--- config.mk ---
export PLATFORM = asap7
export DESIGN_NAME = pipe_stall_sched_flat
export DESIGN_NICKNAME = d
export VERILOG_FILES = /design/src/rtl/pipe_stall_sched_if.sv /design/src/rtl/pipe_stall_sched.sv /design/src/flat_wrapper.sv
export SDC_FILE = /design/constraint.sdc
export NUM_CORES = 1
export LEC_CHECK = 0
export BUFFER_PORTS_ARGS = -buffer_cell BUFx2_ASAP7_75t_R
export CAP_MARGIN = 30
export CORE_ASPECT_RATIO = 1.2
export CORE_MARGIN = 2
export CORE_UTILIZATION = 55
export CORNER = WC
export DETAILED_ROUTE_END_ITERATION = 16
export MAX_ROUTING_LAYER = M5
export PLACE_DENSITY = 0.8
export SLEW_MARGIN = 20
export SYNTH_ARGS = -nofsm -noshare
export SYNTH_HDL_FRONTEND = slang
export SYNTH_SLANG_ARGS = --single-unit
--- constraint.sdc ---
# times in ps, capacitances in fF
create_clock -name clk -period 760 [get_ports clk]
set_input_delay 38 -clock clk [delete_from_list [all_inputs] [get_ports clk]]
set_output_delay 38 -clock clk [all_outputs]
set_load 1 [all_outputs]
--- src/rtl/pipe_stall_sched_if.sv ---
// Bundle of pipeline-control signals between the stall sequencer and the rest of the core.
// The master side raises hazard and multi-cycle requests; the slave side (sequencer) drives stage modes.
interface pipe_stall_sched_if #(
  parameter int CNT_W = 32
);
  logic [1:0]       hz_if_id_mode;
  logic [1:0]       hz_id_exe_mode;
  logic             hz_if_stall;
  logic             trap_req;
  logic             dmem_req;
  logic             dmem_ready;
  logic             div_req;
  logic             div_done;
  logic             div_start;
  logic             if_stall;
  logic [1:0]       if_id_mode;
  logic [1:0]       id_exe_mode;
  logic [1:0]       exe_mem_mode;
  logic [1:0]       mem_wb_mode;
  logic             wait_err;
  logic [CNT_W-1:0] stall_cnt;

  modport master (
    output hz_if_id_mode, hz_id_exe_mode, hz_if_stall, trap_req,
           dmem_req, dmem_ready, div_req, div_done,
    input  div_start, if_stall, if_id_mode, id_exe_mode, exe_mem_mode,
           mem_wb_mode, wait_err, stall_cnt
  );

  modport slave (
    input  hz_if_id_mode, hz_id_exe_mode, hz_if_stall, trap_req,
           dmem_req, dmem_ready, div_req, div_done,
    output div_start, if_stall, if_id_mode, id_exe_mode, exe_mem_mode,
           mem_wb_mode, wait_err, stall_cnt
  );
endinterface

--- src/rtl/pipe_stall_sched.sv ---
// Central pipeline-control sequencer: merges hazard requests with divider, data-memory and trap
// events, drives per-stage register modes, and guards the wait states with a watchdog.
module pipe_stall_sched #(
  parameter int MAX_WAIT = 64,
  parameter int CNT_W    = 32
) (
  input logic               clk,
  input logic               rst_n,
  pipe_stall_sched_if.slave bus
);

  localparam logic [1:0]       MODE_NORMAL = 2'b00;
  localparam logic [1:0]       MODE_STALL  = 2'b01;
  localparam logic [1:0]       MODE_FLUSH  = 2'b10;
  localparam logic [7:0]       WAIT_LAST   = 8'(MAX_WAIT - 1);
  localparam logic [CNT_W-1:0] CNT_ONE     = CNT_W'(1);

  typedef enum logic [1:0] {RUN, MEM_WAIT, DIV_WAIT} state_e;

  state_e           state, next_state;
  logic [7:0]       wait_cnt;
  logic             wait_err;
  logic [CNT_W-1:0] stall_cnt;

  logic       pat_flush, pat_mem, pat_div, pat_pass;
  logic       start_c, done_c, wd_fire, stall_c;
  logic [1:0] m_if_id, m_id_exe, m_exe_mem, m_mem_wb;

  // NOTE: every signal assigned in an always_comb gets a default first so no path leaves it
  // unassigned; a missed branch would otherwise infer a latch.
  always_comb begin
    next_state = state;
    pat_flush  = 1'b0;
    pat_mem    = 1'b0;
    pat_div    = 1'b0;
    pat_pass   = 1'b0;
    start_c    = 1'b0;
    done_c     = 1'b0;
    wd_fire    = 1'b0;

    unique case (state)
      RUN: begin
        if (bus.trap_req) begin
          pat_flush = 1'b1;
        end else if (bus.dmem_req && !bus.dmem_ready) begin
          pat_mem    = 1'b1;
          next_state = MEM_WAIT;
        end else if (bus.div_req) begin
          pat_div    = 1'b1;
          start_c    = 1'b1;
          next_state = DIV_WAIT;
        end else begin
          pat_pass = 1'b1;
        end
      end
      MEM_WAIT, DIV_WAIT: begin
        done_c = (state == MEM_WAIT) ? bus.dmem_ready : bus.div_done;
        // Completion beats the watchdog when both land in the same cycle.
        if (done_c) begin
          next_state = RUN;
        end else if (wait_cnt == WAIT_LAST) begin
          pat_flush  = 1'b1;
          wd_fire    = 1'b1;
          next_state = RUN;
        end else begin
          pat_mem = (state == MEM_WAIT);
          pat_div = (state == DIV_WAIT);
        end
      end
      default: next_state = RUN;
    endcase

    stall_c   = pat_mem | pat_div | (pat_pass & bus.hz_if_stall);
    m_if_id   = MODE_NORMAL;
    m_id_exe  = MODE_NORMAL;
    m_exe_mem = MODE_NORMAL;
    m_mem_wb  = MODE_NORMAL;
    if (pat_flush) begin
      m_if_id   = MODE_FLUSH;
      m_id_exe  = MODE_FLUSH;
      m_exe_mem = MODE_FLUSH;
      m_mem_wb  = MODE_FLUSH;
    end else if (pat_mem) begin
      m_if_id   = MODE_STALL;
      m_id_exe  = MODE_STALL;
      m_exe_mem = MODE_STALL;
      m_mem_wb  = MODE_FLUSH;
    end else if (pat_div) begin
      m_if_id   = MODE_STALL;
      m_id_exe  = MODE_STALL;
      m_exe_mem = MODE_FLUSH;
    end else if (pat_pass) begin
      m_if_id   = bus.hz_if_id_mode;
      m_id_exe  = bus.hz_id_exe_mode;
    end
  end

  // Outputs are forced quiet while reset is held, independent of the current state.
  assign bus.div_start    = rst_n & start_c;
  assign bus.if_stall     = rst_n & stall_c;
  assign bus.if_id_mode   = rst_n ? m_if_id   : MODE_NORMAL;
  assign bus.id_exe_mode  = rst_n ? m_id_exe  : MODE_NORMAL;
  assign bus.exe_mem_mode = rst_n ? m_exe_mem : MODE_NORMAL;
  assign bus.mem_wb_mode  = rst_n ? m_mem_wb  : MODE_NORMAL;
  assign bus.wait_err     = wait_err;
  assign bus.stall_cnt    = stall_cnt;

  // NOTE: sequential state uses non-blocking assignments so every register samples
  // pre-edge values, independent of statement order.
  always_ff @(posedge clk or negedge rst_n) begin
    if (!rst_n) begin
      state     <= RUN;
      wait_cnt  <= '0;
      wait_err  <= 1'b0;
      stall_cnt <= '0;
    end else begin
      state <= next_state;
      // Held at zero in RUN so each wait state starts counting from zero.
      if (state == RUN) begin
        wait_cnt <= '0;
      end else if (!done_c && !wd_fire) begin
        wait_cnt <= wait_cnt + 8'd1;
      end
      if (wd_fire) begin
        wait_err <= 1'b1;
      end
      if (stall_c && (stall_cnt != '1)) begin
        stall_cnt <= stall_cnt + CNT_ONE;
      end
    end
  end

endmodule

--- src/flat_wrapper.sv ---
// flat-port wrapper written by rule: the top's interface ports become plain ports
module pipe_stall_sched_flat 
#(
  parameter int MAX_WAIT = 64,
  parameter int CNT_W    = 32
)
  (clk, rst_n, bus_hz_if_id_mode, bus_hz_id_exe_mode, bus_hz_if_stall, bus_trap_req, bus_dmem_req, bus_dmem_ready, bus_div_req, bus_div_done, bus_div_start, bus_if_stall, bus_if_id_mode, bus_id_exe_mode, bus_exe_mem_mode, bus_mem_wb_mode, bus_wait_err, bus_stall_cnt);
  pipe_stall_sched_if #(.CNT_W(CNT_W)) bus_i ();
  input logic clk;
  input logic rst_n;
  input wire logic [$bits(bus_i.hz_if_id_mode)-1:0] bus_hz_if_id_mode;
  input wire logic [$bits(bus_i.hz_id_exe_mode)-1:0] bus_hz_id_exe_mode;
  input wire logic [$bits(bus_i.hz_if_stall)-1:0] bus_hz_if_stall;
  input wire logic [$bits(bus_i.trap_req)-1:0] bus_trap_req;
  input wire logic [$bits(bus_i.dmem_req)-1:0] bus_dmem_req;
  input wire logic [$bits(bus_i.dmem_ready)-1:0] bus_dmem_ready;
  input wire logic [$bits(bus_i.div_req)-1:0] bus_div_req;
  input wire logic [$bits(bus_i.div_done)-1:0] bus_div_done;
  output wire logic [$bits(bus_i.div_start)-1:0] bus_div_start;
  output wire logic [$bits(bus_i.if_stall)-1:0] bus_if_stall;
  output wire logic [$bits(bus_i.if_id_mode)-1:0] bus_if_id_mode;
  output wire logic [$bits(bus_i.id_exe_mode)-1:0] bus_id_exe_mode;
  output wire logic [$bits(bus_i.exe_mem_mode)-1:0] bus_exe_mem_mode;
  output wire logic [$bits(bus_i.mem_wb_mode)-1:0] bus_mem_wb_mode;
  output wire logic [$bits(bus_i.wait_err)-1:0] bus_wait_err;
  output wire logic [$bits(bus_i.stall_cnt)-1:0] bus_stall_cnt;
  assign bus_i.hz_if_id_mode = bus_hz_if_id_mode;
  assign bus_i.hz_id_exe_mode = bus_hz_id_exe_mode;
  assign bus_i.hz_if_stall = bus_hz_if_stall;
  assign bus_i.trap_req = bus_trap_req;
  assign bus_i.dmem_req = bus_dmem_req;
  assign bus_i.dmem_ready = bus_dmem_ready;
  assign bus_i.div_req = bus_div_req;
  assign bus_i.div_done = bus_div_done;
  assign bus_div_start = bus_i.div_start;
  assign bus_if_stall = bus_i.if_stall;
  assign bus_if_id_mode = bus_i.if_id_mode;
  assign bus_id_exe_mode = bus_i.id_exe_mode;
  assign bus_exe_mem_mode = bus_i.exe_mem_mode;
  assign bus_mem_wb_mode = bus_i.mem_wb_mode;
  assign bus_wait_err = bus_i.wait_err;
  assign bus_stall_cnt = bus_i.stall_cnt;
  pipe_stall_sched #(.MAX_WAIT(MAX_WAIT), .CNT_W(CNT_W)) u_core (.clk(clk), .rst_n(rst_n), .bus(bus_i));
endmodule
==> results.md, run 1 <==
- Most frequent cells in the layout: BUFx2 (63), DFFASRHQNx1 (43), TIEHIx1 (43)
- DRC: 0
- Max FO, Critical Path: 32
- Final TNS setup: 0 ps
- Combinational group share of total power: 35.5%
- Ys Warns: 1
- DRT antenna net count: 0
- Initial Util: 57.7%
- XOR/XNOR Fraction of Synth Area: 9.30%
- Layout area overhead: 21.2%
- Clock Tree Buf Depth: 2
- Share of cells above drive strength 1: 34.4%
- DR WL/cell: 1.59 um
- Design area: 44.7 sq um
- Routed WL: 668 um
- Count of input and output buffers: 53
- Post-synthesis simple-gate area fraction: 23.9%
- Internal power: 96.5 uW
- Critical path arrival: 677 ps
- Compound-Gate Fraction of Synth Area: 14.0%
- Relative slew slack: 37.8%
- Status: finished, final reports clean
- Clock Pin Slew Worst Setup and Hold Paths: 66 ps
- GR Util All Layers: 7.14%
- Vias in the first global route: 2,408
- Worst setup EP type: flop
- Vias/cell: 6.07
- # nets final: 366
- Hold/Removal Path Class: in2async
- Setup WS pre-CTS: 157 ps
- Max-slew violations: 0
- Post-synthesis sequential area ratio: 44.2%
- Global-route wire length before repair: 1080 um
- Static Leakage: 430 nW
- DIE WIDTH: 11.5 um
- Max-Cap Viols: 0
- Clk sinks: 43
- Crit-path max cell delay: 131 ps
- Mapped Area: 36.9 sq um
- Clock power share: 18.6%
- Sw frac: 36.2%
- Final setup violation count: 0
- Non-Filler Instances: 419
- Largest net degree at the start of global routing: 38
- Fin crit share: 81.7%
- Clock Latency Late Sink: 84 ps
- RSZ-0062 raised after global routing: false
- Top Ports: 55
- Max VDD drop: 0.830 mV
- Detailed Place HPWL: 540 um
- RePlAce Congestion: 0.586
- Die area: 149 sq um
- Synthesized flop and latch total: 43
- Worst Tran Pin Value: 199 ps
- Crit path buf inv count: 0
- Commonest non-fill, non-tap cell in the layout: BUFx2
- Syn Inst Count: 255
- Predominant post-synthesis flop cell: DFFASRHQNx1
- # Post-CTS Setup Buffers: 0
- Ys async rst share: 100%
- Via count: 2,544
- Initial DRC Count: 80
- Inst Count DP: 405
- Row count: 32
- Root Driver: BUFx2
- Drt pass-1 iters: 3
- Hold Fails Final Rpt: 0
- Slack of the critical path: 139 ps
- Main combinational cell family by area after synthesis: simple AND/OR/NAND/NOR gates
- Setup Crit Path Kind: reg2reg
- TritonCTS Buffers: 5
- GRT overflow: 0
- Final min period: 621 ps
- Req. time, crit path: 816 ps
- Syn_area_per_cell: 0.145 sq um
- Max Clock Freq: 1610 MHz
- H-tree Lvls: 2
- Cells along the critical path: OR4x2 -> OR4x2 -> NOR3x1 -> AO22x2 -> NOR2x1 -> XNOR2x2
- Net Switching: 55.0 uW
- CTS tree: built
- Crit start category: flop
- Power Dens Cells: 3400 nW/um^2
- Register share of total power: 45.9%
- Worst path slowest cell: DFFASRHQNx1
- Fill count: 335
- Dpl cell area: 43.3 sq um
- Most frequent CP cell: OR4x2
- Core area: 63.9 sq um
- Adder-Cell Fraction of Synth Area: 0%
- Top delay family on crit path: simple AND/OR/NAND/NOR gates
- Synth cell types: 30
- Antenna diodes: 0
- Clock skew: 10.4 ps
- Die Ht: 13.0 um
-- logic make-up after synthesis --
family          count (synthesis)
xor+xnor                       21
buf+inv                        52
compound gates                 46
simple gates                   91
other cells                     2
flops                          43
-- layer usage --
metal	share of wire (%)	vias to the layer above	wire [um]	global-route usage (%)
M1	-	998	-	-
M4	6.6	42	44	1.47
M2	35	1373	235	10.9
M3	51	131	340	11.7
M5	7.2	0	48	2.56
M7	0	-	0	-
M6	0	0	0	-
-- area by class of cell --
| cell class | instances | area [sq um] | share of cell area, % |
|---|---|---|---|
| clock buffers | 6 | 0.569 | 1.27 |
| repair buffers | 60 | 4.58 | 10.2 |
| flip-flops and latches | 43 | 16.3 | 36.5 |
| clock inverters | 2 | 0.175 | 0.392 |
| inverters | 42 | 1.84 | 4.11 |
| tie cells | 44 | 1.92 | 4.31 |
| multi-input cells | 158 | 17.4 | 39.0 |
| well taps | 64 | 1.87 | 4.18 |
-- path summary, 6_finish.rpt --
kind | startpoint | end | slack, ps | cells past startpoint
max | u_core.bus.stall_cnt[1]$_DFFE_PN0P_ | u_core.bus.stall_cnt[13]$_DFFE_PN0P_ | 139 | 6
min | rst_n | u_core.state[0]$_DFFE_PN0P_ | 4 | 3
max reg2reg | u_core.bus.stall_cnt[1]$_DFFE_PN0P_ | u_core.bus.stall_cnt[13]$_DFFE_PN0P_ | 139 | 6
min reg2reg | u_core.bus.stall_cnt[31]$_DFFE_PN0P_ | u_core.bus.stall_cnt[31]$_DFFE_PN0P_ | 89 | 1
max in group asynchronous | rst_n | u_core.bus.stall_cnt[20]$_DFFE_PN0P_ | 611 | 5
min in group clk | bus_div_done | u_core.state[1]$_DFFE_PN0P_ | 16 | 4
-- power groups by stage --
stage                     logic (mW)  registers [mW]  clock network (mW)
after global routing          0.0575          0.0709              0.0306
after detailed placement      0.0540          0.0712                   0
after global placement        0.0532          0.0707                   0
after floorplan               0.0439          0.0684                   0
final                         0.0539          0.0698              0.0282
after CTS                     0.0542          0.0698              0.0288
-- per-stage QoR --
stage               total power [mW]  util, %  hold slack [ps]
floorplan                      0.112        -             9.75
global placement               0.124     67.7             51.5
detailed placement             0.125     67.7             51.9
CTS                            0.153     69.2            0.837
global route                   0.159     69.9            0.456
finish                         0.152     69.9             3.55
-- flip-flops by register name (all words and copies together) (netlist names) --
register	count
u_core.bus.stall_cnt	32
u_core.wait_cnt	8
u_core.state	2
u_core.bus.wait_err	1
-- Yosys cell counts, drive strengths merged, types with 6 or more instances --
master / number / share of area [%]
AND2: 12 / 2.8
AO21: 14 / 3.3
BUF: 10 / 3.3
DFFASRHQN: 43 / 44
INV: 42 / 5.0
NAND2: 11 / 2.6
NOR2: 12 / 2.8
OA21: 9 / 2.5
OAI21: 10 / 3.2
OR2: 6 / 1.4
OR3: 15 / 3.6
OR4: 20 / 5.8
OR5: 6 / 1.9
XNOR2: 21 / 9.3
-- repair_timing --
item	4_1_cts	5_1_grt
endpoints found under the hold margin	11	1
resized for setup	0	0
hold buffers	3	1
-- worst reg2reg max path, stage by stage, from the launching register on --
cell and delay (ps):
DFFASRHQNx1 131, OR4x2 91, OR4x2 89, NOR3x1 31, AO22x2 113, NOR2x1 81, XNOR2x2 58
Note: power is estimated with default switching activity, not from simulation.
==> inputs of run 2 (changes only) <==
--- a/config.mk
+++ b/config.mk
@@ -9,11 +9,11 @@
 export CAP_MARGIN = 30
 export CORE_ASPECT_RATIO = 1.2
 export CORE_MARGIN = 2
-export CORE_UTILIZATION = 55
+export CORE_UTILIZATION = 51
 export CORNER = WC
 export DETAILED_ROUTE_END_ITERATION = 16
 export MAX_ROUTING_LAYER = M5
-export PLACE_DENSITY = 0.8
+export PLACE_DENSITY = 0.78
 export SLEW_MARGIN = 20
 export SYNTH_ARGS = -nofsm -noshare
 export SYNTH_HDL_FRONTEND = slang
==> constraint.sdc (replaced) <==
# times in ps, capacitances in fF
create_clock -name clk -period 570 [get_ports clk]
set_input_delay 28.5 -clock clk [delete_from_list [all_inputs] [get_ports clk]]
set_output_delay 28.5 -clock clk [all_outputs]
set_load 1 [all_outputs]
==> run 2 against run 1 <==
Against the previous run:
- flip-flop and latch count unchanged
- first-iteration DRC count is 3.8% higher
- worst setup slack worse by 120 ps
- wire length up 5.8%
- combinational power grew 66%
- largest power group is now combinational cells
- sequential power up 20%
- count of clock-buffer cells in the layout grew 1
==> results.md, run 2 (synthesized netlist as in run 1, its figures left out) <==
- DR WL/cell: 1.61 um (+0.79%)
- Initial DRC Count: 83 (+3.8%)
- Combinational group share of total power: 42.2% (+6.7 points)
- Max reg flops: 32 (unchanged)
- Antenna diodes: 0 (unchanged)
- Sink of the worst hold path: u_core.state[0]$_DFFE_PN0P_
- Hold/Removal Path Class: in2reg
- Max Clock Freq: 1810 MHz
- GRT overflow: 0 (unchanged)
- Clock power share: 18.2% (-0.4 points)
- FF-to-FF path depth: 7 (+1)
- Register share of total power: 39.6% (-6.3 points)
- Max VDD drop: 1.50 mV (+80%)
- Drt pass-1 iters: 4 (+1)
- Top Ports: 55 (unchanged)
- Count of input and output buffers: 53 (unchanged)
- H-tree Lvls: 2 (unchanged)
- Fin crit share: 96.8%
- Total Power: 212 uW (+40%)
- R2r setup slk: 28 ps (-111 ps)
- Setup Crit Path Kind: reg2out
- Die Ht: 13.3 um (+2.7%)
- Worst Tran Pin Value: 149 ps (-50.4 ps)
- Relative slew slack: 53.6% (+16 points)
- Clock Latency Late Sink: 81 ps (-3 ps)
- DRC: 0 (unchanged)
- Power Dens Cells: 4610 nW/um^2 (+35%)
- Vias/cell: 6.05 (-0.36%)
- Global-route wire length before repair: 1170 um (+8.4%)
- Clock skew: 9.87 ps (-0.484 ps)
- CTS tree: built
- Vias in the first global route: 2,569 (+6.7%)
- Worst setup EP type: output port
- Die area: 157 sq um (+5.2%)
- DIE WIDTH: 11.8 um (+2.5%)
- Setup WS pre-CTS: 36.7 ps (-121 ps)
- Row count: 33 (+3.1%)
- Req. time, crit path: 542 ps (-274 ps)
- Root Driver: BUFx2
- Hold Fails Final Rpt: 0 (unchanged)
- Largest reg by FF count: u_core.bus.stall_cnt
- Final setup violation count: 0 (unchanged)
- Crit start category: flop
- RePlAce Congestion: 0.599 (+2.1%)
- Core area: 68.3 sq um (+6.9%)
- Biggest regs: u_core.bus.stall_cnt: 32 flops, u_core.wait_cnt: 8 flops, u_core.state: 2 flops
- Commonest non-fill, non-tap cell in the layout: BUFx2
- Routed WL: 707 um (+5.8%)
- Initial Util: 53.9% (-3.7 points)
- DRT antenna net count: 0 (unchanged)
- GR Util All Layers: 7.37% (+0.23 points)
- Final Util: 67.4% (-2.5 points)
- Hold Crit Depth: 3
- Final min period: 552 ps
- Via count: 2,662 (+4.6%)
- Static Leakage: 453 nW (+5.3%)
- Sw frac: 34.7% (-1.5 points)
- Worst r2r dst: u_core.bus.stall_cnt[3]$_DFFE_PN0P_
- Design area: 46.1 sq um (+3.1%)
- Status: finished, final reports clean
- # nets final: 386 (+5.5%)
- Most frequent cells in the layout: BUFx2 (83), DFFASRHQNx1 (43), TIEHIx1 (43)
- Max-Cap Viols: 0 (unchanged)
- Share of cells above drive strength 1: 37.7% (+3.3 points)
- TritonCTS Buffers: 5 (unchanged)
- Detailed Place HPWL: 586 um (+8.6%)
- RSZ-0062 raised after global routing: false
- Slack of the critical path: 18.1 ps (-121 ps)
- Clock Tree Buf Depth: 2 (unchanged)
- Start point of the worst hold path: bus_dmem_req
- Internal power: 138 uW (+43%)
- Net Switching: 73.6 uW (+34%)
- Critical path arrival: 523 ps (-153 ps)
- Dpl cell area: 44.8 sq um (+3.5%)
- Max FO, Critical Path: 6 (-81%)
- Fill count: 367 (+9.6%)
- Largest net degree at the start of global routing: 24 (-37%)
- Clock Pin Slew Worst Setup and Hold Paths: 55 ps (-12 ps)
- Final TNS setup: 0 ps (unchanged)
- RR Startpoint: u_core.state[1]$_DFFE_PN0P_
- Layout area overhead: 25.0%
- Max-slew violations: 0 (unchanged)
- Clk sinks: 43 (unchanged)
-- run 2: cell types whose count changed in the layout (fill, tap and decap cells not counted), sizes merged --
| cell | delta |
|---|---|
| INV | -2 |
| BUF | +21 |
-- run 2: power by group through the flow --
stage | combinational, mW | clock, mW | sequential (mW)
after floorplan | 0.0585 | 0 | 0.0911
after global placement | 0.0880 | 0 | 0.0861
after detailed placement | 0.0890 | 0 | 0.0863
after CTS | 0.0905 | 0.0389 | 0.0842
after global routing | 0.0955 | 0.0407 | 0.0851
final | 0.0896 | 0.0386 | 0.0841
-- run 2: critical path, cell delays in order, from the launching register on --
cell,delay (ps)
DFFASRHQNx1,107
OR5x1,90
BUFx3,45
NOR2x1,26
AND2x2,41
AO32x1,43
AND2x2,38
OR2x2,29
BUFx2,26
-- run 2: per-stage QoR --
step           hold WS (ps)  std cells
2_1_floorplan         0.252        297
3_3_place_gp           72.0        426
3_5_place_dp           73.7        426
4_1_cts                8.42        439
5_1_grt                4.90        440
6_report               10.1        440
-- run 2: final cells by class --
cell class | count | area, sq um | share of cell area, %
clock buffers | 7 | 0.744 | 1.61
inverters | 42 | 1.84 | 3.99
multi-input cells | 158 | 17.4 | 37.8
flip-flops and latches | 43 | 16.3 | 35.4
well taps | 66 | 1.92 | 4.18
tie cells | 44 | 1.92 | 4.18
repair buffers | 80 | 5.92 | 12.8
-- run 2: per-layer routing --
| layer | part of all wire, % | track usage (%) | vias up | wire [um] |
|---|---|---|---|---|
| M1 | - | - | 1038 | - |
| M2 | 34 | 11.3 | 1440 | 242 |
| M3 | 53 | 12.1 | 147 | 376 |
| M4 | 7.5 | 2.00 | 37 | 53 |
| M5 | 4.8 | 1.98 | 0 | 34 |
| M6 | 0 | - | 0 | 0 |
| M7 | 0 | - | - | 0 |
-- run 2: worst max path at each step --
stage	start	to	slack, ps	depth (start not counted)
floorplan	u_core.bus.stall_cnt[1]$_DFFE_PN0P_	u_core.bus.stall_cnt[18]$_DFFE_PN0P_	58	6
global placement	u_core.state[1]$_DFFE_PN0P_	u_core.bus.stall_cnt[3]$_DFFE_PN0P_	46	7
detailed placement	u_core.state[1]$_DFFE_PN0P_	u_core.bus.stall_cnt[3]$_DFFE_PN0P_	37	7
CTS	u_core.wait_cnt[4]$_DFFE_PN0P_	bus_mem_wb_mode[1]	7	8
global route	u_core.wait_cnt[4]$_DFFE_PN0P_	bus_mem_wb_mode[1]	1	8
finish	u_core.wait_cnt[4]$_DFFE_PN0P_	bus_mem_wb_mode[1]	18	8
-- run 2: repair_timing --
action / in CTS / in global routing
pin swaps: 0 / 1
gates resized for setup: 0 / 1
setup buffers: 2 / 1
setup endpoints to repair: 3 / 3
hold endpoints to repair: 24 / 0
gates cloned: 0 / 0
hold buffers: 4 / 0
==> inputs of run 3 (changes only) <==
--- a/config.mk
+++ b/config.mk
@@ -5,15 +5,16 @@
 export SDC_FILE = /design/constraint.sdc
 export NUM_CORES = 1
 export LEC_CHECK = 0
+export ABC_AREA = 1
 export BUFFER_PORTS_ARGS = -buffer_cell BUFx2_ASAP7_75t_R
 export CAP_MARGIN = 30
 export CORE_ASPECT_RATIO = 1.2
 export CORE_MARGIN = 2
-export CORE_UTILIZATION = 51
+export CORE_UTILIZATION = 53
 export CORNER = WC
 export DETAILED_ROUTE_END_ITERATION = 16
 export MAX_ROUTING_LAYER = M5
-export PLACE_DENSITY = 0.78
+export PLACE_DENSITY = 0.79
 export SLEW_MARGIN = 20
 export SYNTH_ARGS = -nofsm -noshare
 export SYNTH_HDL_FRONTEND = slang
==> run 3 against run 2 <==
Against the previous run:
- highest routed layer unchanged
- clock power decreased by 3%
- worst setup slack improved by 6.0 ps
- via count grew 36%
- global-route usage up 1.4 points
- the flow now finishes with violations (negative hold slack)
- fmax is 1.1% higher
- sequential share of layout area fell by 8.4 points
- largest power group unchanged
==> results.md, run 3 <==
- Vias in the first global route: 3,527 (+37%)
- Clock Latency Late Sink: 86 ps (+5 ps)
- Share of cells above drive strength 1: 26.1% (-12 points)
- Worst setup EP type: output port
- Commonest non-fill, non-tap cell in the layout: BUFx2
- Ys Warns: 1 (unchanged)
- Area fraction of the dominant cell type after synthesis: 32.0% (-12 points)
- Setup WS pre-CTS: 24.4 ps (-12.2 ps)
- Final min period: 546 ps (-5.96 ps)
- Core area: 93.3 sq um (+36%)
- Clock Pin Slew Worst Setup and Hold Paths: 66 ps (+11 ps)
- DRC: 0 (unchanged)
- H-tree Lvls: 2 (unchanged)
- Die area: 191 sq um (+22%)
- RSZ-0062 raised after global routing: true
- CTS tree: built
- Combinational group share of total power: 57.4% (+15 points)
- Area contributors post-synth: DFFASRHQNx1 (32%), NOR2x1 (9.3%), OAI21x1 (8.7%)
- Hold/Removal Path Class: in2async
- Syn Inst Count: 396 (+55%)
- Syn_area_per_cell: 0.129 sq um (-11%)
- Row count: 39 (+18%)
- CP Launch Point: u_core.wait_cnt[1]$_DFFE_PN0P_
- Max-Cap Viols: 0 (unchanged)
- Final hold slack: -3.04 ps (-13.1 ps)
- M2 WL: 367 um (+52%)
- Critical path arrival: 517 ps (-6 ps)
- Detailed Place HPWL: 816 um (+39%)
- # nets final: 521 (+35%)
- Initial DRC Count: 98 (+18%)
- Synth cell types: 27 (-10%)
- Max FO, Critical Path: 5 (-1)
- TritonCTS Buffers: 5 (unchanged)
- WL M3: 520 um (+38%)
- DIE WIDTH: 13.0 um (+10%)
- Clock skew: 11.1 ps (+1.27 ps)
- Top Ports: 55 (unchanged)
- Biggest regs: u_core.bus.stall_cnt: 32 flops, u_core.wait_cnt: 8 flops, u_core.state: 2 flops
- DR WL/cell: 1.75 um (+9.0%)
- Setup Crit Path Kind: reg2out
- M4 routed WL: 113 um (+110%)
- Vias/cell: 6.18 (+2.1%)
- Mapped Area: 51.0 sq um (+38%)
- Drt pass-1 iters: 3 (-1)
- Slack of the critical path: 24.1 ps (+5.96 ps)
- GRT overflow: 0 (unchanged)
- Worst Tran Pin Value: 142 ps (-6.70 ps)
- Relative slew slack: 55.6% (+2.1 points)
- Req. time, crit path: 542 ps (about the same)
- Clk sinks: 43 (unchanged)
- Cells along the critical path: NOR2x2 -> NAND2x2 -> NOR3x2 -> OAI21x1 -> NOR3x1 -> NOR2x1 -> BUFx2
- Max VDD drop: 2.06 mV (+37%)
- Largest net degree at the start of global routing: 45 (+88%)
- Hold Fails Final Rpt: 3 (+3)
- Synthesized flop and latch total: 43 (unchanged)
- Power Dens Cells: 5290 nW/um^2 (+15%)
- Net Switching: 145 uW (+97%)
- Max Clock Freq: 1830 MHz (+1.1%)
- Layout area overhead: 18.5%
- Predominant post-synthesis flop cell: DFFASRHQNx1
- Final setup violation count: 0 (unchanged)
- Initial Util: 54.7% (+0.76 points)
- Count of input and output buffers: 53 (unchanged)
- GR Util All Layers: 8.78% (+1.4 points)
- RePlAce Congestion: 0.639 (+6.7%)
- Max-slew violations: 0 (unchanged)
- Antenna diodes: 0 (unchanged)
- Static Leakage: 629 nW (+39%)
- Routed WL: 1030 um (+45%)
- Die Ht: 14.7 um (+11%)
- Most instantiated cells after synthesis: INVx1 (63), NOR2x1 (54), DFFASRHQNx1 (43), OAI21x1 (38), NAND2x1 (37)
- Crit-path max cell delay: 124 ps (+17 ps)
- Crit start category: flop
- Post-synthesis sequential area ratio: 32.0% (-12 points)
- Status: finished, violations left
- Yosys top cell by area: DFFASRHQNx1
- Fin crit share: 95.8% (-1.0 points)
- Root Driver: BUFx2
- DRT antenna net count: 0 (unchanged)
- Count leader, synth: INVx1
- Ys async rst share: 100% (unchanged)
- Clock power share: 11.7% (-6.5 points)
- Sw frac: 45.5% (+11 points)
- Largest reg by FF count: u_core.bus.stall_cnt
- RR Startpoint: u_core.wait_cnt[1]$_DFFE_PN0P_
- Via count: 3,627 (+36%)
- Failing checks: negative hold slack
- Max reg flops: 32 (unchanged)
- Clock Tree Buf Depth: 2 (unchanged)
- Global-route wire length before repair: 1680 um (+43%)
- Internal power: 173 uW (+26%)
- Worst path slowest cell: DFFASRHQNx1
- Register share of total power: 30.9% (-8.7 points)
- Most frequent cells in the layout: BUFx2 (75), INVx1 (63), NOR2x1 (54)
- Total Power: 319 uW (+51%)
[run 3: cells by family (layout without fill, tap and decap cells)]
family	count (synthesis)	after routing	synth area share, %
AOI/OAI and AO/OA	113	113	26.4
xor gates and xnor gates	18	18	5.66
buffers and inverters	77	148	8.12
DFF	43	43	32.0
other	2	44	0.171
and+or+nand+nor	143	143	27.7
[run 3: power groups by stage]
stage               logic [mW]  clock network (mW)  registers, mW
finish                   0.183              0.0374         0.0988
global route             0.195              0.0403          0.100
CTS                      0.182              0.0379         0.0993
detailed placement       0.181                   0          0.101
global placement         0.179                   0          0.101
floorplan                0.142                   0          0.100
[run 3: through the flow]
| stage | std cells | util [%] | hold slack (ps) | TNS (ps) | area [sq um] |
|---|---|---|---|---|---|
| after CTS | 581 | 64.3 | 2.32 | 0 | 60.0 |
| after floorplan | 438 | - | 0.252 | 0 | 52.9 |
| after detailed placement | 571 | 63.3 | 82.6 | 0 | 59.0 |
| after global placement | 571 | 63.3 | 82.4 | 0 | 59.0 |
| final | 587 | 64.8 | -3.04 | 0 | 60.4 |
| after global routing | 587 | 64.8 | 1.26 | -4.91 | 60.4 |
[run 3: area by class of cell]
class,instances,area (sq um)
clock inverters,1,0.102
clock buffers,6,0.569
repair buffers,76,5.83
well taps,78,2.27
multi-input cells,274,30.5
fillers,508,32.8
flip-flops and latches,43,16.3
tie cells,44,1.92
inverters,65,2.90
[run 3: path summary, 6_finish.rpt]
check	endpoint	slack (ps)	cells past startpoint
worst max-delay path	bus_if_stall	24	7
worst min-delay path	u_core.bus.stall_cnt[29]$_DFFE_PN0P_	-3	2
worst max register to register	u_core.bus.stall_cnt[27]$_DFFE_PN0P_	33	9
worst min register to register	u_core.bus.wait_err$_DFFE_PN0P_	82	1
max in group asynchronous	u_core.bus.stall_cnt[7]$_DFFE_PN0P_	511	2
min in group clk	u_core.state[0]$_DFFE_PN0P_	8	4
[run 3: repair_timing]
action                     4_1_cts  5_1_grt
gates resized for setup          1        1
setup buffers                    0        6
cloned                           0        0
hold endpoints to repair         2        0
hold buffers                     3        0
setup endpoints to repair        1       23
[run 3: critical path, delay by kind of cell (launching register included)]
| kind | cells | cell delay (ps) |
|---|---|---|
| DFF | 1 | 124 |
| AOI/OAI and AO/OA | 1 | 49 |
| buffers and inverters | 1 | 35 |
| and+or+nand+nor | 5 | 222 |
[run 3: layer usage]
layer	part of all wire, %	track usage [%]
M3	51	14.1
M7	0	-
M6	0	-
M5	2.7	1.63
M2	36	14.1
M4	11	2.96
